===== src/rtl/prince_sbox_layer_driver_pkg.sv =====
// Shared types and constants for the PRINCE S-box layer sequencer.
// Holds the FSM state type, share geometry and nibble index helper.
package prince_sbox_layer_driver_pkg;

  typedef enum logic [1:0] {StIdle, StRun, StDrain, StDone} state_e;

  localparam int unsigned NIBBLE_W    = 4;
  localparam int unsigned NB_W        = 2 * NIBBLE_W;
  localparam int unsigned DEF_NIBBLES = 16;
  localparam int unsigned DEF_R_WIDTH = 108;

  // Index of the neighbouring nibble, wrapping the last one back to nibble 0.
  function automatic int unsigned next_nibble(input int unsigned k, input int unsigned n);
    return (k + 1 == n) ? 0 : k + 1;
  endfunction

endpackage


===== src/rtl/prince_sbox_layer_driver_if.sv =====
// Handshake and S-box share bundle of the PRINCE S-box layer sequencer.
// master = the sequencer, slave = round datapath / S-box / result consumer side.
interface prince_sbox_layer_driver_if
  import prince_sbox_layer_driver_pkg::*;
#(
  parameter int unsigned NIBBLES = DEF_NIBBLES,
  parameter int unsigned R_WIDTH = DEF_R_WIDTH
);
  localparam int unsigned SW = NIBBLE_W * NIBBLES;

  logic                in_valid_i;
  logic                in_ready_o;
  logic [SW-1:0]       in_s1_i;
  logic [SW-1:0]       in_s2_i;
  logic [SW-1:0]       in_s3_i;
  logic [R_WIDTH-1:0]  rnd_i;
  logic                rnd_valid_i;
  logic                rnd_ready_o;
  logic [NIBBLE_W-1:0] sbox_in1_o;
  logic [NIBBLE_W-1:0] sbox_in2_o;
  logic [NIBBLE_W-1:0] sbox_in3_o;
  logic [R_WIDTH-1:0]  sbox_r_o;
  logic [NB_W-1:0]     sbox_nb_o;
  logic [NIBBLE_W-1:0] sbox_out1_i;
  logic [NIBBLE_W-1:0] sbox_out2_i;
  logic [NIBBLE_W-1:0] sbox_out3_i;
  logic                out_valid_o;
  logic                out_ready_i;
  logic [SW-1:0]       out_s1_o;
  logic [SW-1:0]       out_s2_o;
  logic [SW-1:0]       out_s3_o;
  logic                busy_o;

  modport master (
    input  in_valid_i, in_s1_i, in_s2_i, in_s3_i, rnd_i, rnd_valid_i,
           sbox_out1_i, sbox_out2_i, sbox_out3_i, out_ready_i,
    output in_ready_o, rnd_ready_o, sbox_in1_o, sbox_in2_o, sbox_in3_o, sbox_r_o,
           sbox_nb_o, out_valid_o, out_s1_o, out_s2_o, out_s3_o, busy_o
  );

  modport slave (
    output in_valid_i, in_s1_i, in_s2_i, in_s3_i, rnd_i, rnd_valid_i,
           sbox_out1_i, sbox_out2_i, sbox_out3_i, out_ready_i,
    input  in_ready_o, rnd_ready_o, sbox_in1_o, sbox_in2_o, sbox_in3_o, sbox_r_o,
           sbox_nb_o, out_valid_o, out_s1_o, out_s2_o, out_s3_o, busy_o
  );

endinterface


===== src/rtl/prince_valid_pipe.sv =====
// Strobe delay line matching the external S-box latency.
// The tail marks the cycle in which S-box outputs belong to an issued nibble.
module prince_valid_pipe #(
  parameter int unsigned SBOX_LAT = 1
) (
  input  logic clk,
  input  logic rst_i,
  input  logic strobe,
  output logic tail
);

  logic [SBOX_LAT-1:0] pipe_q;

  generate
    if (SBOX_LAT == 1) begin : g_one
      always_ff @(posedge clk or posedge rst_i) begin
        if (rst_i) pipe_q <= '0;
        else       pipe_q <= strobe;
      end
    end else begin : g_deep
      always_ff @(posedge clk or posedge rst_i) begin
        if (rst_i) pipe_q <= '0;
        else       pipe_q <= {pipe_q[SBOX_LAT-2:0], strobe};
      end
    end
  endgenerate

  assign tail = pipe_q[SBOX_LAT-1];

endmodule


===== src/rtl/prince_sbox_layer_driver.sv =====
// Streams a 3-share PRINCE state through one external masked 4-bit S-box,
// one nibble per randomness strobe, and collects the shares into a result.
module prince_sbox_layer_driver
  import prince_sbox_layer_driver_pkg::*;
#(
  parameter int unsigned NIBBLES  = DEF_NIBBLES,
  parameter int unsigned SBOX_LAT = 1,
  parameter int unsigned R_WIDTH  = DEF_R_WIDTH
) (
  input logic                         clk,
  input logic                         rst_i,
  prince_sbox_layer_driver_if.master  bus
);

  localparam int unsigned SW = NIBBLE_W * NIBBLES;
  localparam int unsigned CW = $clog2(NIBBLES + 1);
  localparam int unsigned IW = $clog2(NIBBLES);

  state_e              state_q, state_d;
  logic [CW-1:0]       issue_q, issue_d, cap_q, cap_d;
  logic [SW-1:0]       s1_q, s2_q, s3_q;
  logic [SW-1:0]       res1_q, res2_q, res3_q;
  logic [NIBBLE_W-1:0] hold1_q, hold2_q, hold3_q;
  logic [R_WIDTH-1:0]  hold_r_q;
  logic [NB_W-1:0]     hold_nb_q;

  logic                accept, strobe, tail, cap_done;
  logic [IW-1:0]       issue_idx, nb_idx, cap_idx;
  logic [NIBBLE_W-1:0] cur1, cur2, cur3;
  logic [NB_W-1:0]     cur_nb;

  assign issue_idx = issue_q[IW-1:0];
  assign cap_idx   = cap_q[IW-1:0];
  assign nb_idx    = IW'(next_nibble(32'(issue_idx), NIBBLES));

  assign accept = (state_q == StIdle) && bus.in_valid_i;
  assign strobe = (state_q == StRun) && bus.rnd_valid_i;

  assign cur1   = s1_q[issue_idx*NIBBLE_W +: NIBBLE_W];
  assign cur2   = s2_q[issue_idx*NIBBLE_W +: NIBBLE_W];
  assign cur3   = s3_q[issue_idx*NIBBLE_W +: NIBBLE_W];
  assign cur_nb = {s2_q[nb_idx*NIBBLE_W +: NIBBLE_W], s1_q[nb_idx*NIBBLE_W +: NIBBLE_W]};

  // Look ahead one capture so out_valid rises the cycle after the last capture.
  assign cap_done = (cap_q == CW'(NIBBLES)) || (tail && (cap_q == CW'(NIBBLES - 1)));

  prince_valid_pipe #(
    .SBOX_LAT(SBOX_LAT)
  ) u_valid_pipe (
    .clk   (clk),
    .rst_i (rst_i),
    .strobe(strobe),
    .tail  (tail)
  );

  always_comb begin
    state_d = state_q;
    issue_d = issue_q;
    cap_d   = tail ? cap_q + 1'b1 : cap_q;
    unique case (state_q)
      StIdle: begin
        if (accept) begin
          state_d = StRun;
          issue_d = '0;
          cap_d   = '0;
        end
      end
      StRun: begin
        if (strobe) begin
          issue_d = issue_q + 1'b1;
          if (issue_q == CW'(NIBBLES - 1)) state_d = StDrain;
        end
      end
      StDrain: begin
        if (cap_done) state_d = StDone;
      end
      StDone: begin
        if (bus.out_ready_i) state_d = StIdle;
      end
      default: state_d = StIdle;
    endcase
  end

  always_ff @(posedge clk or posedge rst_i) begin
    if (rst_i) begin
      state_q   <= StIdle;
      issue_q   <= '0;
      cap_q     <= '0;
      s1_q      <= '0;
      s2_q      <= '0;
      s3_q      <= '0;
      res1_q    <= '0;
      res2_q    <= '0;
      res3_q    <= '0;
      hold1_q   <= '0;
      hold2_q   <= '0;
      hold3_q   <= '0;
      hold_r_q  <= '0;
      hold_nb_q <= '0;
    end else begin
      state_q <= state_d;
      issue_q <= issue_d;
      cap_q   <= cap_d;
      if (accept) begin
        s1_q <= bus.in_s1_i;
        s2_q <= bus.in_s2_i;
        s3_q <= bus.in_s3_i;
      end
      // S-box inputs keep their last issued value through stall bubbles.
      if (strobe) begin
        hold1_q   <= cur1;
        hold2_q   <= cur2;
        hold3_q   <= cur3;
        hold_r_q  <= bus.rnd_i;
        hold_nb_q <= cur_nb;
      end
      if (tail) begin
        res1_q[cap_idx*NIBBLE_W +: NIBBLE_W] <= bus.sbox_out1_i;
        res2_q[cap_idx*NIBBLE_W +: NIBBLE_W] <= bus.sbox_out2_i;
        res3_q[cap_idx*NIBBLE_W +: NIBBLE_W] <= bus.sbox_out3_i;
      end
    end
  end

  always_comb begin
    bus.in_ready_o  = (state_q == StIdle);
    bus.busy_o      = (state_q != StIdle);
    bus.out_valid_o = (state_q == StDone);
    bus.rnd_ready_o = strobe;
    bus.sbox_in1_o  = strobe ? cur1 : hold1_q;
    bus.sbox_in2_o  = strobe ? cur2 : hold2_q;
    bus.sbox_in3_o  = strobe ? cur3 : hold3_q;
    bus.sbox_r_o    = strobe ? bus.rnd_i : hold_r_q;
    bus.sbox_nb_o   = strobe ? cur_nb : hold_nb_q;
    bus.out_s1_o    = res1_q;
    bus.out_s2_o    = res2_q;
    bus.out_s3_o    = res3_q;
  end

endmodule


===== src/flat_wrapper.sv =====
// flat-port wrapper written by rule: the top's interface ports become plain ports
module prince_sbox_layer_driver_flat import prince_sbox_layer_driver_pkg::*;
#(
  parameter int unsigned NIBBLES  = DEF_NIBBLES,
  parameter int unsigned SBOX_LAT = 1,
  parameter int unsigned R_WIDTH  = DEF_R_WIDTH
)
  (clk, rst_i, bus_in_valid_i, bus_in_s1_i, bus_in_s2_i, bus_in_s3_i, bus_rnd_i, bus_rnd_valid_i, bus_sbox_out1_i, bus_sbox_out2_i, bus_sbox_out3_i, bus_out_ready_i, bus_in_ready_o, bus_rnd_ready_o, bus_sbox_in1_o, bus_sbox_in2_o, bus_sbox_in3_o, bus_sbox_r_o, bus_sbox_nb_o, bus_out_valid_o, bus_out_s1_o, bus_out_s2_o, bus_out_s3_o, bus_busy_o);
  prince_sbox_layer_driver_if #(.NIBBLES(NIBBLES), .R_WIDTH(R_WIDTH)) bus_i ();
  input logic clk;
  input logic rst_i;
  input wire logic [$bits(bus_i.in_valid_i)-1:0] bus_in_valid_i;
  input wire logic [$bits(bus_i.in_s1_i)-1:0] bus_in_s1_i;
  input wire logic [$bits(bus_i.in_s2_i)-1:0] bus_in_s2_i;
  input wire logic [$bits(bus_i.in_s3_i)-1:0] bus_in_s3_i;
  input wire logic [$bits(bus_i.rnd_i)-1:0] bus_rnd_i;
  input wire logic [$bits(bus_i.rnd_valid_i)-1:0] bus_rnd_valid_i;
  input wire logic [$bits(bus_i.sbox_out1_i)-1:0] bus_sbox_out1_i;
  input wire logic [$bits(bus_i.sbox_out2_i)-1:0] bus_sbox_out2_i;
  input wire logic [$bits(bus_i.sbox_out3_i)-1:0] bus_sbox_out3_i;
  input wire logic [$bits(bus_i.out_ready_i)-1:0] bus_out_ready_i;
  output wire logic [$bits(bus_i.in_ready_o)-1:0] bus_in_ready_o;
  output wire logic [$bits(bus_i.rnd_ready_o)-1:0] bus_rnd_ready_o;
  output wire logic [$bits(bus_i.sbox_in1_o)-1:0] bus_sbox_in1_o;
  output wire logic [$bits(bus_i.sbox_in2_o)-1:0] bus_sbox_in2_o;
  output wire logic [$bits(bus_i.sbox_in3_o)-1:0] bus_sbox_in3_o;
  output wire logic [$bits(bus_i.sbox_r_o)-1:0] bus_sbox_r_o;
  output wire logic [$bits(bus_i.sbox_nb_o)-1:0] bus_sbox_nb_o;
  output wire logic [$bits(bus_i.out_valid_o)-1:0] bus_out_valid_o;
  output wire logic [$bits(bus_i.out_s1_o)-1:0] bus_out_s1_o;
  output wire logic [$bits(bus_i.out_s2_o)-1:0] bus_out_s2_o;
  output wire logic [$bits(bus_i.out_s3_o)-1:0] bus_out_s3_o;
  output wire logic [$bits(bus_i.busy_o)-1:0] bus_busy_o;
  assign bus_i.in_valid_i = bus_in_valid_i;
  assign bus_i.in_s1_i = bus_in_s1_i;
  assign bus_i.in_s2_i = bus_in_s2_i;
  assign bus_i.in_s3_i = bus_in_s3_i;
  assign bus_i.rnd_i = bus_rnd_i;
  assign bus_i.rnd_valid_i = bus_rnd_valid_i;
  assign bus_i.sbox_out1_i = bus_sbox_out1_i;
  assign bus_i.sbox_out2_i = bus_sbox_out2_i;
  assign bus_i.sbox_out3_i = bus_sbox_out3_i;
  assign bus_i.out_ready_i = bus_out_ready_i;
  assign bus_in_ready_o = bus_i.in_ready_o;
  assign bus_rnd_ready_o = bus_i.rnd_ready_o;
  assign bus_sbox_in1_o = bus_i.sbox_in1_o;
  assign bus_sbox_in2_o = bus_i.sbox_in2_o;
  assign bus_sbox_in3_o = bus_i.sbox_in3_o;
  assign bus_sbox_r_o = bus_i.sbox_r_o;
  assign bus_sbox_nb_o = bus_i.sbox_nb_o;
  assign bus_out_valid_o = bus_i.out_valid_o;
  assign bus_out_s1_o = bus_i.out_s1_o;
  assign bus_out_s2_o = bus_i.out_s2_o;
  assign bus_out_s3_o = bus_i.out_s3_o;
  assign bus_busy_o = bus_i.busy_o;
  prince_sbox_layer_driver #(.NIBBLES(NIBBLES), .SBOX_LAT(SBOX_LAT), .R_WIDTH(R_WIDTH)) u_core (.clk(clk), .rst_i(rst_i), .bus(bus_i));
endmodule

===== config.mk =====
export PLATFORM = ihp-sg13g2
export DESIGN_NAME = prince_sbox_layer_driver_flat
export DESIGN_NICKNAME = d
export VERILOG_FILES = /design/src/rtl/prince_sbox_layer_driver_pkg.sv /design/src/rtl/prince_sbox_layer_driver_if.sv /design/src/rtl/prince_valid_pipe.sv /design/src/rtl/prince_sbox_layer_driver.sv /design/src/flat_wrapper.sv
export SDC_FILE = /design/constraint.sdc
export NUM_CORES = 1
export LEC_CHECK = 0
export ABC_AREA = 1
export ABC_CLOCK_PERIOD_IN_PS = 20400
export BUFFER_PORTS_ARGS = -buffer_cell sg13g2_buf_2
export CAP_MARGIN = 20
export CORE_UTILIZATION = 58
export CTS_CLUSTER_DIAMETER = 30
export DETAILED_ROUTE_END_ITERATION = 10
export GPL_ROUTABILITY_DRIVEN = 0
export PLACE_DENSITY = 0.86
export SYNTH_ARGS = -nofsm -noshare
export SYNTH_HDL_FRONTEND = slang
export SYNTH_HIERARCHICAL = 1
export SYNTH_SLANG_ARGS = --single-unit

===== constraint.sdc =====
create_clock -name clk -period 20.4 [get_ports clk]
set_clock_uncertainty 0.05 [all_clocks]
set_input_delay 3.06 -clock clk [delete_from_list [all_inputs] [get_ports clk]]
set_output_delay 3.06 -clock clk [all_outputs]
set_load 0.01 [all_outputs]

After elaboration in Yosys (flattened, before gate mapping)
Cells that the tools add are included.
{"block": "word_totals", "ff_bits": 525, "inputBits": 317, "output_inout_bits": 324, "wordCells": 70}
{"block": "classes", "addsub": 4, "eq_ne": 12, "shift": 9, "muxes": 21, "reduce_logical": 9}
{"op": "$shiftx 64x7->4", "n": 5}
{"op": "$bwmux 64", "n": 3}
{"op": "$shiftx 4x34->64", "n": 3}
{"op": "$mux 108", "n": 1}
{"op": "$shift 4x34->64 const A", "n": 1}
{"op": "$neg 6->34", "n": 1}
{"op": "$mux 5", "n": 5}
{"op": "$mux 4", "n": 4}
{"op": "$add 5x1->5 const B", "n": 2}
{"op": "$eq 5x4->1 const B", "n": 2}
{"op": "$eq 5x5->1 const B", "n": 2}
{"op": "$mux 2", "n": 5}
{"op": "$pmux 5 s2", "n": 1}
{"op": "$mux 8", "n": 1}
{"op": "$pmux 2 s4", "n": 1}
{"op": "$ne 2x1->1 const B", "n": 3}
{"op": "$add 4x1->5 const B", "n": 1}
{"op": "$reduce_and 5->1", "n": 1}
{"op": "$eq 2x2->1 const B", "n": 2}
{"op": "$ne 2x2->1 const B", "n": 2}
{"op": "$reduce_bool 2->1", "n": 2}
{"op": "$logic_and 1x1->1", "n": 3}
{"op": "$reduce_and 3->1", "n": 1}
{"op": "$eq 2x1->1 const B", "n": 1}
{"op": "other kinds (2)", "n": 2}

Depth between registers and ports, before layout
Gate-level depths: netlist (run 1).
{"block": "depth", "depth_word": 5, "depth_mapped": 13, "depth_no_buf": 10}

Hierarchy
Netlist (run 1), hierarchy kept.
{"mod": "prince_sbox_layer_driver", "n_inst": 1, "cells_each": 2094, "area_each_um2": 42838.2, "seq_area_each_um2": 25670.1}
{"mod": "prince_valid_pipe", "n_inst": 1, "cells_each": 2, "area_each_um2": 56.2, "seq_area_each_um2": 49.0}

Worst setup path before layout (run 1)
No wires, ideal clock.
{"block": "synth_timing", "path_kind": "input port to output port", "start": "input port bus_rnd_valid_i", "end": "output port bus_sbox_r_o[100]", "arrival_ns": 3.658, "required_ns": 17.290, "slack_ns": 13.632, "stages": 5, "path_cell_list": "nand2_1 -> buf_4 -> buf_2 -> buf_2 -> mux2_1"}
{"block": "synth_via", "elab_chain_len": 2}
{"item": "from (decl)", "line": "flat_wrapper.sv:17", "text": "input wire logic [$bits(bus_i.rnd_valid_i)-1:0] bus_rnd_valid_i;"}
{"item": "$logic_and 1x1->1", "line": "prince_sbox_layer_driver.sv:37", "text": "assign strobe = (state_q == StRun) && bus.rnd_valid_i;"}
{"item": "$mux 108", "line": "prince_sbox_layer_driver.sv:133", "text": "bus.sbox_r_o = strobe ? bus.rnd_i : hold_r_q;"}
{"item": "to (decl)", "line": "flat_wrapper.sv:27", "text": "output wire logic [$bits(bus_i.sbox_r_o)-1:0] bus_sbox_r_o;"}
No other way between the ends.

Worst setup path after layout (run 1)
{"block": "layout_timing", "start": "input port bus_rnd_valid_i", "end": "output port bus_sbox_r_o[19]"}
The elaborated chain is that of the path after synthesis.

==> results of run 1 <==
final cells by class:
class	count	share of cell area (%)
Clock buffer	198	14.0
Sequential cell	525	45.3
Inverter	97	1.01
Timing Repair Buffer	889	13.4
Clock inverter	58	0.709
Multi-Input combinational cell	1332	25.6
synth_stat cells (all sizes together) (24+ instances only):
library cell and instances:
nor3 24, a22oi 42, nor2 171, buf 142
nand3 108, a21oi 81, dfrbpq 525, nand2 354
o21ai 124, mux2 352, inv 97, nor2b 66
worst max-delay path: cells and delay by family:
kind / cells / cell delay (ns)
buffers and inverters: 8 / 1.51
muxes: 1 / 0.25
and+or+nand+nor: 1 / 0.14
cell usage in the layout (no fill, tap or decap), drive strengths merged:
cell type	count
nand2b	4
o21ai	124
a21oi	81
a221oi	1
mux2	352
inv	155
nor2b	66
buf	1087
xnor2	1
nand2	354
nor2	171
dfrbpq	525
nor3	24
a21o	1
a22oi	42
nand4	3
nand3	108
stage by stage:
step	std cells	area (sq um)	util (%)
after floorplan	2096	42900	-
after global placement	2843	48400	66.4
after detailed placement	2843	48400	66.4
after CTS	3099	56800	77.9
after global routing	3099	56800	77.9
final	3099	56800	77.9
flip-flops by register name, indices dropped and copies added (netlist names):
register and flops:
u_core/bus.out_s1_o 64, u_core/s1_q 64, u_core/issue_q 5, u_core/hold_nb_q 8, u_core/bus.out_s3_o 64, u_core/u_valid_pipe/tail 1, u_core/s3_q 64, u_core/state_q 2
u_core/hold2_q 4, u_core/s2_q 64, u_core/hold_r_q 108, u_core/cap_q 5, u_core/hold3_q 4, u_core/bus.out_s2_o 64, u_core/hold1_q 4
power breakdown:
| part | switching [mW] | total, mW | internal (mW) |
|---|---|---|---|
| combinational | 0.631 | 1.13 | 0.496 |
| clock | 0.477 | 1.73 | 1.25 |
| sequential | 0.186 | 2.16 | 1.97 |
path summary, 6_finish.rpt:
| kind | to | slack [ns] | depth (start not counted) | startpoint |
|---|---|---|---|---|
| worst max-delay path | bus_sbox_r_o[19] | 12.33 | 10 | bus_rnd_valid_i |
| worst min-delay path | u_core/issue_q[4] | 0.24 | 2 | u_core/issue_q[4] |
| worst max register to register | u_core/hold_nb_q[0] | 17.98 | 11 | u_core/issue_q[1] |
| worst min register to register | u_core/issue_q[4] | 0.24 | 2 | u_core/issue_q[4] |
| max in group asynchronous | u_core/hold2_q[1] | 15.80 | 9 | rst_i |
| min in group asynchronous | u_core/u_valid_pipe/tail | 2.73 | 2 | rst_i |
layer usage:
layer	track usage, %	routed length, um
Metal2	43.6	64200
Metal3	23.6	50900
Metal4	1.82	10600
Metal5	0	201
kinds of logic (layout without fill, tap and decap cells):
group | count (synthesis) | after routing | share of synthesized area (%)
xor+xnor | 1 | 1 | 0.0338
flops | 525 | 525 | 60.0
compound gates | 249 | 249 | 5.46
simple gates | 730 | 730 | 13.5
buf+inv | 239 | 1242 | 6.20
mux | 352 | 352 | 14.9
==> reports/summary.md, run 1 <==
The first TritonRoute pass finished after 5 iterations. Ranked by total cell area, the synthesized netlist is headed by sg13g2_dfrbpq_1, sg13g2_mux2_1, sg13g2_nand2_1, sg13g2_nor2_1, sg13g2_o21ai_1. In this run the post-CTS setup repair buffer count came out at 0.

The endpoint kind of the worst setup timing path is an output port. The number of inserted diodes is 0, and the number of input and output port buffers inserted is 640. The tools report the root buffer cell as sg13g2_buf_8.

The logs give 16.7% for the total track usage and 5.01 mW for the total power draw. For the number of remaining DRC errors, the log shows 0. For the pin with the worst max-slew slack, the measured transition is 0.552 ns. The worst-case clock buffer depth is 4. Before CTS, the worst setup slack after placement is 12.45 ns. The logs give 1.74 mV for the peak supply drop and 179 mm for the global-route wire length before repair. After the first detailed-routing iteration, the DRC count stood at 2,051. The largest net degree at the start of global routing was 17; the ratio of final minimum period to clock period was 39.5%.

Number of top-level pins: 641. Summed over all layers, the routed wires come to 126 mm. Based on the critical path, the design can be clocked at up to 124 MHz.

Detail-routed via count per cell: 6.87. For the worst-skew pair, the clock arrives at the later sink with an insertion delay of 0.49 ns. The floorplan step defined a core boundary enclosing 0.0729 sq mm. The area share of the largest cell type after synthesis came out at 60.0%. The minimum clock period came out at 8.07 ns. Full die area: 0.0942 sq mm. The final reports fail on max-fanout violations. For the critical path data arrival time, the log shows 4.96 ns.

For the max-slew violation count, the log shows 0. In this run the vertical extent of the chip is 307 um. sg13g2_dfrbpq_1 takes more of the synthesized area than any other cell. Setup violations remaining at the end of the flow were counted as 0.

Setup repair after global routing left no endpoint under its margin. Once detailed placement completed, the half-perimeter wirelength came to 86.0 mm. The area growth from synthesis to final layout is 32.4%.

The number of buffers created by CTS came out at 169. For the number of max-cap violations, the log shows 0. The die width was 307 um; the final antenna-violating net count was 0. The sequential cells in the finished layout cover a total of 0.0257 sq mm. STA classifies the critical path startpoint as an input pin. The data required time of the critical path is 17.29 ns. Stage delay of the slowest cell on the critical path: 0.27 ns. For this run, the number of Yosys warnings is 5. The share of the yosys chip area belonging to registers is 60.0%, and the number of levels the H-tree was split into is 5. The CTS sink count was 525.

The run gives 0 as the total of cells resized after clock tree synthesis. TritonCTS built the clock tree. For the count of mapped cells out of synthesis, the log shows 2,096. The master of the slowest instance on the critical path was sg13g2_buf_1. The number of max-fanout violations in the final report is 1. The flow ran to the end, but the final reports show violations. The count of inserted tapcells came out at 0. The final number of hold-violating endpoints came out at 0. Clock-pin slew was measured on the worst setup and hold paths at 0.02 ns. The critical path in this run is classified as in -> out.

For this design, the CTS-stage hold fixing added 0 buffers. The worst hold margin is 0.244 ns, and the number of global-route vias before repair is 20,762. Adding up every negative setup slack in the final design gives 0 ns. The initial utilization of the core area, before any placement, comes to 58.8%. Along the worst path, the maximum fanout reaches 8. The power per cell area is 88.3 mW/mm^2, and the number of inserted filler cells in the final layout is 2,356. Setup slack closes at 12.33 ns. The net count of the mapped netlist came out at 2,413.

Cell row count: 71. The worst pin sits at a relative slew slack of 78.0%. The run gives 0 as the initial antenna violation count. Walking the worst path, the cells encountered are buf_2 -> nand2_1 -> buf_1 -> buf_1 -> buf_1 -> buf_1 -> buf_1 -> buf_1 -> mux2_1 -> buf_2.

In this run the static leakage power is 1640 nW. Summing all multi-input logic gate instances after layout gives 0.0145 sq mm. The number of different library cells used by synthesis comes to 26. After synthesis, the mean cell area works out to 20.5 sq um. After detailed routing, the average wire length per cell comes to 40.6 um. Class of the tightest hold or removal check: reg -> reg. Global routing finished with a remaining overflow of 0.

Cells with a size suffix above 1 make up 29.3% of the layout. Among all flip-flop cells after synthesis, the most frequent one is sg13g2_dfrbpq_1. The mapped netlist covers 0.0429 sq mm. The total number of nets in the final design came out at 3,331. After synthesis the netlist holds a flip-flop and latch count of 525. Across all layers, the routed design uses 21,286 vias. In this design, the critical path's most frequently occurring cell is sg13g2_buf_1.
(Power assumes the default switching activity.)
==> run 2: changes to the inputs <==
Settings changed: ABC_AREA 1 to 0, ABC_CLOCK_PERIOD_IN_PS 20400 to 7650, CORE_UTILIZATION 58 to 54, PLACE_DENSITY 0.86 to 0.81.
Clock period 20.4 ns to 7.65 ns, I/O delays scaled along.
==> run 2 against run 1 <==
The flow still finishes with violations (max-fanout violations). Worst setup slack got worse by 9.0 ns. Core utilization is 4.5 points lower. Combinational power increased to 2.5 times the previous value. Non-clock buffer count shrank 41. Register-to-register slack got worse by 13 ns. Sequential cell count stayed put. Sequential share of layout area grew 0.18 points. Clock power increased to 2.8 times the previous value. Count of clock-buffer cells in the layout grew 1. Via count fell by 23%. Critical endpoint is now bus_sbox_r_o[80].
==> reports/summary.md, run 2 <==
The analysis attributes to cell leakage a power of 1910 nW. The most instantiated flip-flop cell in the synthesis netlist was sg13g2_dfrbpq_1. Of the total synthesized cell area, the portion taken by XOR and XNOR cells is 0.172%. The total power draw is 13.5 mW.

For the finished layout, the period the worst path requires is 4.27 ns. The most common cell in the synthesized netlist is sg13g2_mux2_1. The sum of negative setup slack is 0 ns, and the largest net degree at the start of global routing is 17.

After clock tree synthesis, the repair step resized 0 gates. Of all nets on the critical path, the largest fanout is 8. Counting cells, the worst reg-to-reg path comes to 9. Synthesis produced a netlist with a net count of 1,900. The share of synthesized area in the top cell type comes to 60.9%. The logs give 2,779 for the total number of nets in the final design and 5.18 ns for the slack of the worst reg-to-reg path. For the worst-skew pair, the clock arrives at the later sink with an insertion delay of 0.38 ns.

For the detailed-routed wire length on Metal4, the log shows 2.84 mm. The number of input and output port buffers inserted was 640. Kind of start point of the critical path: an input pin. Summing the areas of all compound-gate instances in the mapped netlist gives 2.76% of the synthesized area. sg13g2_dfrbpq_1 takes more of the synthesized area than any other cell. The largest register by flop count is u_core/hold_r_q.

Across the VDD grid, the largest voltage drop is 2.79 mV. Starting utilization of the core area: 54.8%. In this run the post-CTS setup repair buffer count came out at 0. The data required time of the critical path is 6.45 ns.

The full die area was 0.0990 sq mm. Endpoint kind of the worst setup timing path: an output port. The sequential cells in the finished layout cover a total of 0.0257 sq mm.

Pin placement for this block handled 641 I/O pins. Of the total synthesized cell area, the portion taken by AND, OR, NAND and NOR gates is 3.41%. Class of the tightest hold or removal check: reg -> reg.

The logs give 1 for the number of max-fanout violations in the final report and 4 for the worst-case clock buffer depth. The logs give 0 for the max-slew violation count and 13.2% for the total track usage. After detailed routing, the average wire length per cell comes to 40.6 um. Net switching is 22.6% of the power.

Hold timing on the final database bottoms out at a slack of 0.239 ns. Using the TritonRoute via totals, the vias-per-cell ratio works out to 6.46. The share of the yosys chip area belonging to registers came out at 60.9%.

Counting every instance in the synthesized netlist gives 1,583. After synthesis, the share of cell area in mux cells is 27.6%. By area, the combinational part of the netlist is dominated by multiplexers. The summed instance area of the synthesized netlist is 0.0422 sq mm. In the layout the commonest cells are sg13g2_buf_2, sg13g2_mux2_1, sg13g2_dfrbpq_1. Setup violations remaining at the end of the flow were counted as 0.

The repair_antennas step left the layout with diodes totalling 0. The layout has 2,739 filler cells. The mean instance size in the synthesized netlist is 26.7 sq um. The floorplan has 73 rows. The kind of critical path is in -> out.

By count the netlist is led by sg13g2_mux2_1, sg13g2_dfrbpq_1, sg13g2_o21ai_1. The tools report the number of global-route vias before repair as 17,716. The run finished, with violations left. The number of storage elements in the synthesis netlist was 525; the top achievable clock speed was 234 MHz.

The register with the most flip-flops in the layout has 108 of them. Measured against its own limit, the worst slew margin works out to 70.9%. The worst register-to-register path begins at u_core/state_q[0]. In this run the most critical hold path is launched from u_core/bus.out_s1_o[19]. Terminating pin of the worst hold path: u_core/bus.out_s1_o[19]. At the pin with the least slew margin, the transition time is 0.730 ns.

The first global-routing pass estimated 149 mm of wire. Leftover overflow at the end of global routing: 0. After clock tree synthesis, the clock-pin slew on the worst setup and hold paths is 0.02 ns. Max-cap violations in this run came to 0. The clock tree synthesis step divided the H-tree into 5 levels.

The core box area was 0.0771 sq mm. Per report_power, the clock group accounts for 36.3% of the total. In the routed design, unresolved DRC markers number 0. The HPWL after detailed placement is 76.4 mm. The first TritonRoute pass finished after 5 iterations. Per report_power, the combinational group accounts for 21.0% of the total.

From synthesis to final layout, the design area changed by 34.0%. Total area of multi-input combinational cells: 0.0143 sq mm. The via total after detailed routing was 16,436; the final antenna-violating net count was 0. The final reports fail on max-fanout violations. Yosys attributes the largest share of cell area to sg13g2_dfrbpq_1, sg13g2_mux2_1, sg13g2_mux4_1, sg13g2_buf_8, sg13g2_buf_4. The tree built by TritonCTS fans out to 525 sinks. For the count of different cell masters after synthesis, the log shows 33. The ratio of final minimum period to clock period is 55.9%, and the net switching power is 3.05 mW.

The die is 315 um wide. The hold buffer count at CTS is 0, and the Metal3 layer wire length in the routed design is 47.5 mm. The initial antenna violation count is 0. Across the placement rows, the number of tap cells is 0. Setup repair after global routing left no endpoint under its margin. In this run the critical register-to-register path is captured at u_core/s2_q[51].

Sequential cells account for 42.7% of the total power. The root buffer cell is sg13g2_buf_16. The die is 315 um tall. Leaving out fill and tap cells, the most frequent cell in the layout is sg13g2_buf_2. The number of instances on the worst hold path is 2. The detailed router finished its first iteration with 896 violations.

The run gives 0 as the final number of hold-violating endpoints. The tools report the internal power as 10.4 mW. For this block, the routed nets add up to 103 mm of wire.

The detailed router put a total of 52.8 mm of wire on Metal2. Yosys printed 5 warnings. For the number of buffers created by CTS, the log shows 171.

TritonCTS built the clock tree. The power per cell area is 238 mW/mm^2. STA puts the critical path data arrival time at 3.08 ns. In the final layout, the share of cells above drive strength 1 is 35.1%.
-- run 2: metrics by stage --
stage	area, sq um	setup WS, ns	utilization [%]	instances
3_3_place_gp	47500	3.43	61.7	2289
6_report	56600	3.38	73.4	2543
3_5_place_dp	47500	3.35	61.7	2289
4_1_cts	56600	3.33	73.4	2543
5_1_grt	56600	3.17	73.4	2543
2_1_floorplan	42200	1.82	-	1583
-- run 2: worst max-delay path by stage --
stage	startpoint	slack, ns	to
after CTS	bus_rnd_valid_i	3.33	bus_sbox_r_o[86]
final	bus_rnd_valid_i	3.38	bus_sbox_r_o[80]
after floorplan	rst_i	1.82	u_core/bus.out_s1_o[0]
after global routing	bus_rnd_valid_i	3.17	bus_sbox_r_o[80]
after global placement	bus_rnd_valid_i	3.43	bus_sbox_r_o[79]
after detailed placement	bus_rnd_valid_i	3.35	bus_sbox_r_o[86]
-- run 2: cell families after synthesis --
| family | Yosys count |
|---|---|
| flops | 525 |
| buf+inv | 174 |
| xor+xnor | 5 |
| simple gates | 164 |
| compound gates | 116 |
| mux | 599 |
-- run 2: area by class of cell --
type / count / share of cell area, %
clock buffer: 199 / 15.3
timing repair buffer: 848 / 12.9
sequential: 525 / 45.5
inverter: 32 / 0.330
clock inverter: 55 / 0.674
multi-input combinational: 884 / 25.3
-- run 2: critical path, cell delays in order --
cell	delay, ns
sg13g2_buf_2	0.05
sg13g2_nor2b_1	0.13
sg13g2_nand2_2	0.09
sg13g2_inv_2	0.10
sg13g2_buf_1	0.18
sg13g2_buf_1	0.26
sg13g2_buf_1	0.27
sg13g2_buf_1	0.25
sg13g2_buf_1	0.26
sg13g2_mux2_1	0.23
sg13g2_buf_2	0.10
-- run 2: power by group through the flow --
stage	registers, mW	clock network (mW)	logic (mW)
finish	5.75	4.89	2.83
global route	5.83	5.03	3.01
CTS	5.74	4.89	2.82
detailed placement	5.73	0	2.75
global placement	5.71	0	2.70
floorplan	5.70	0	1.83
-- run 2: per-layer routing --
metal | part of all wire (%) | track usage (%) | vias up
Metal1 | - | - | 7963
Metal2 | 51 | 31.5 | 8047
Metal3 | 46 | 21.7 | 408
Metal4 | 2.8 | 0.361 | 18
Metal5 | 0.092 | 0 | -
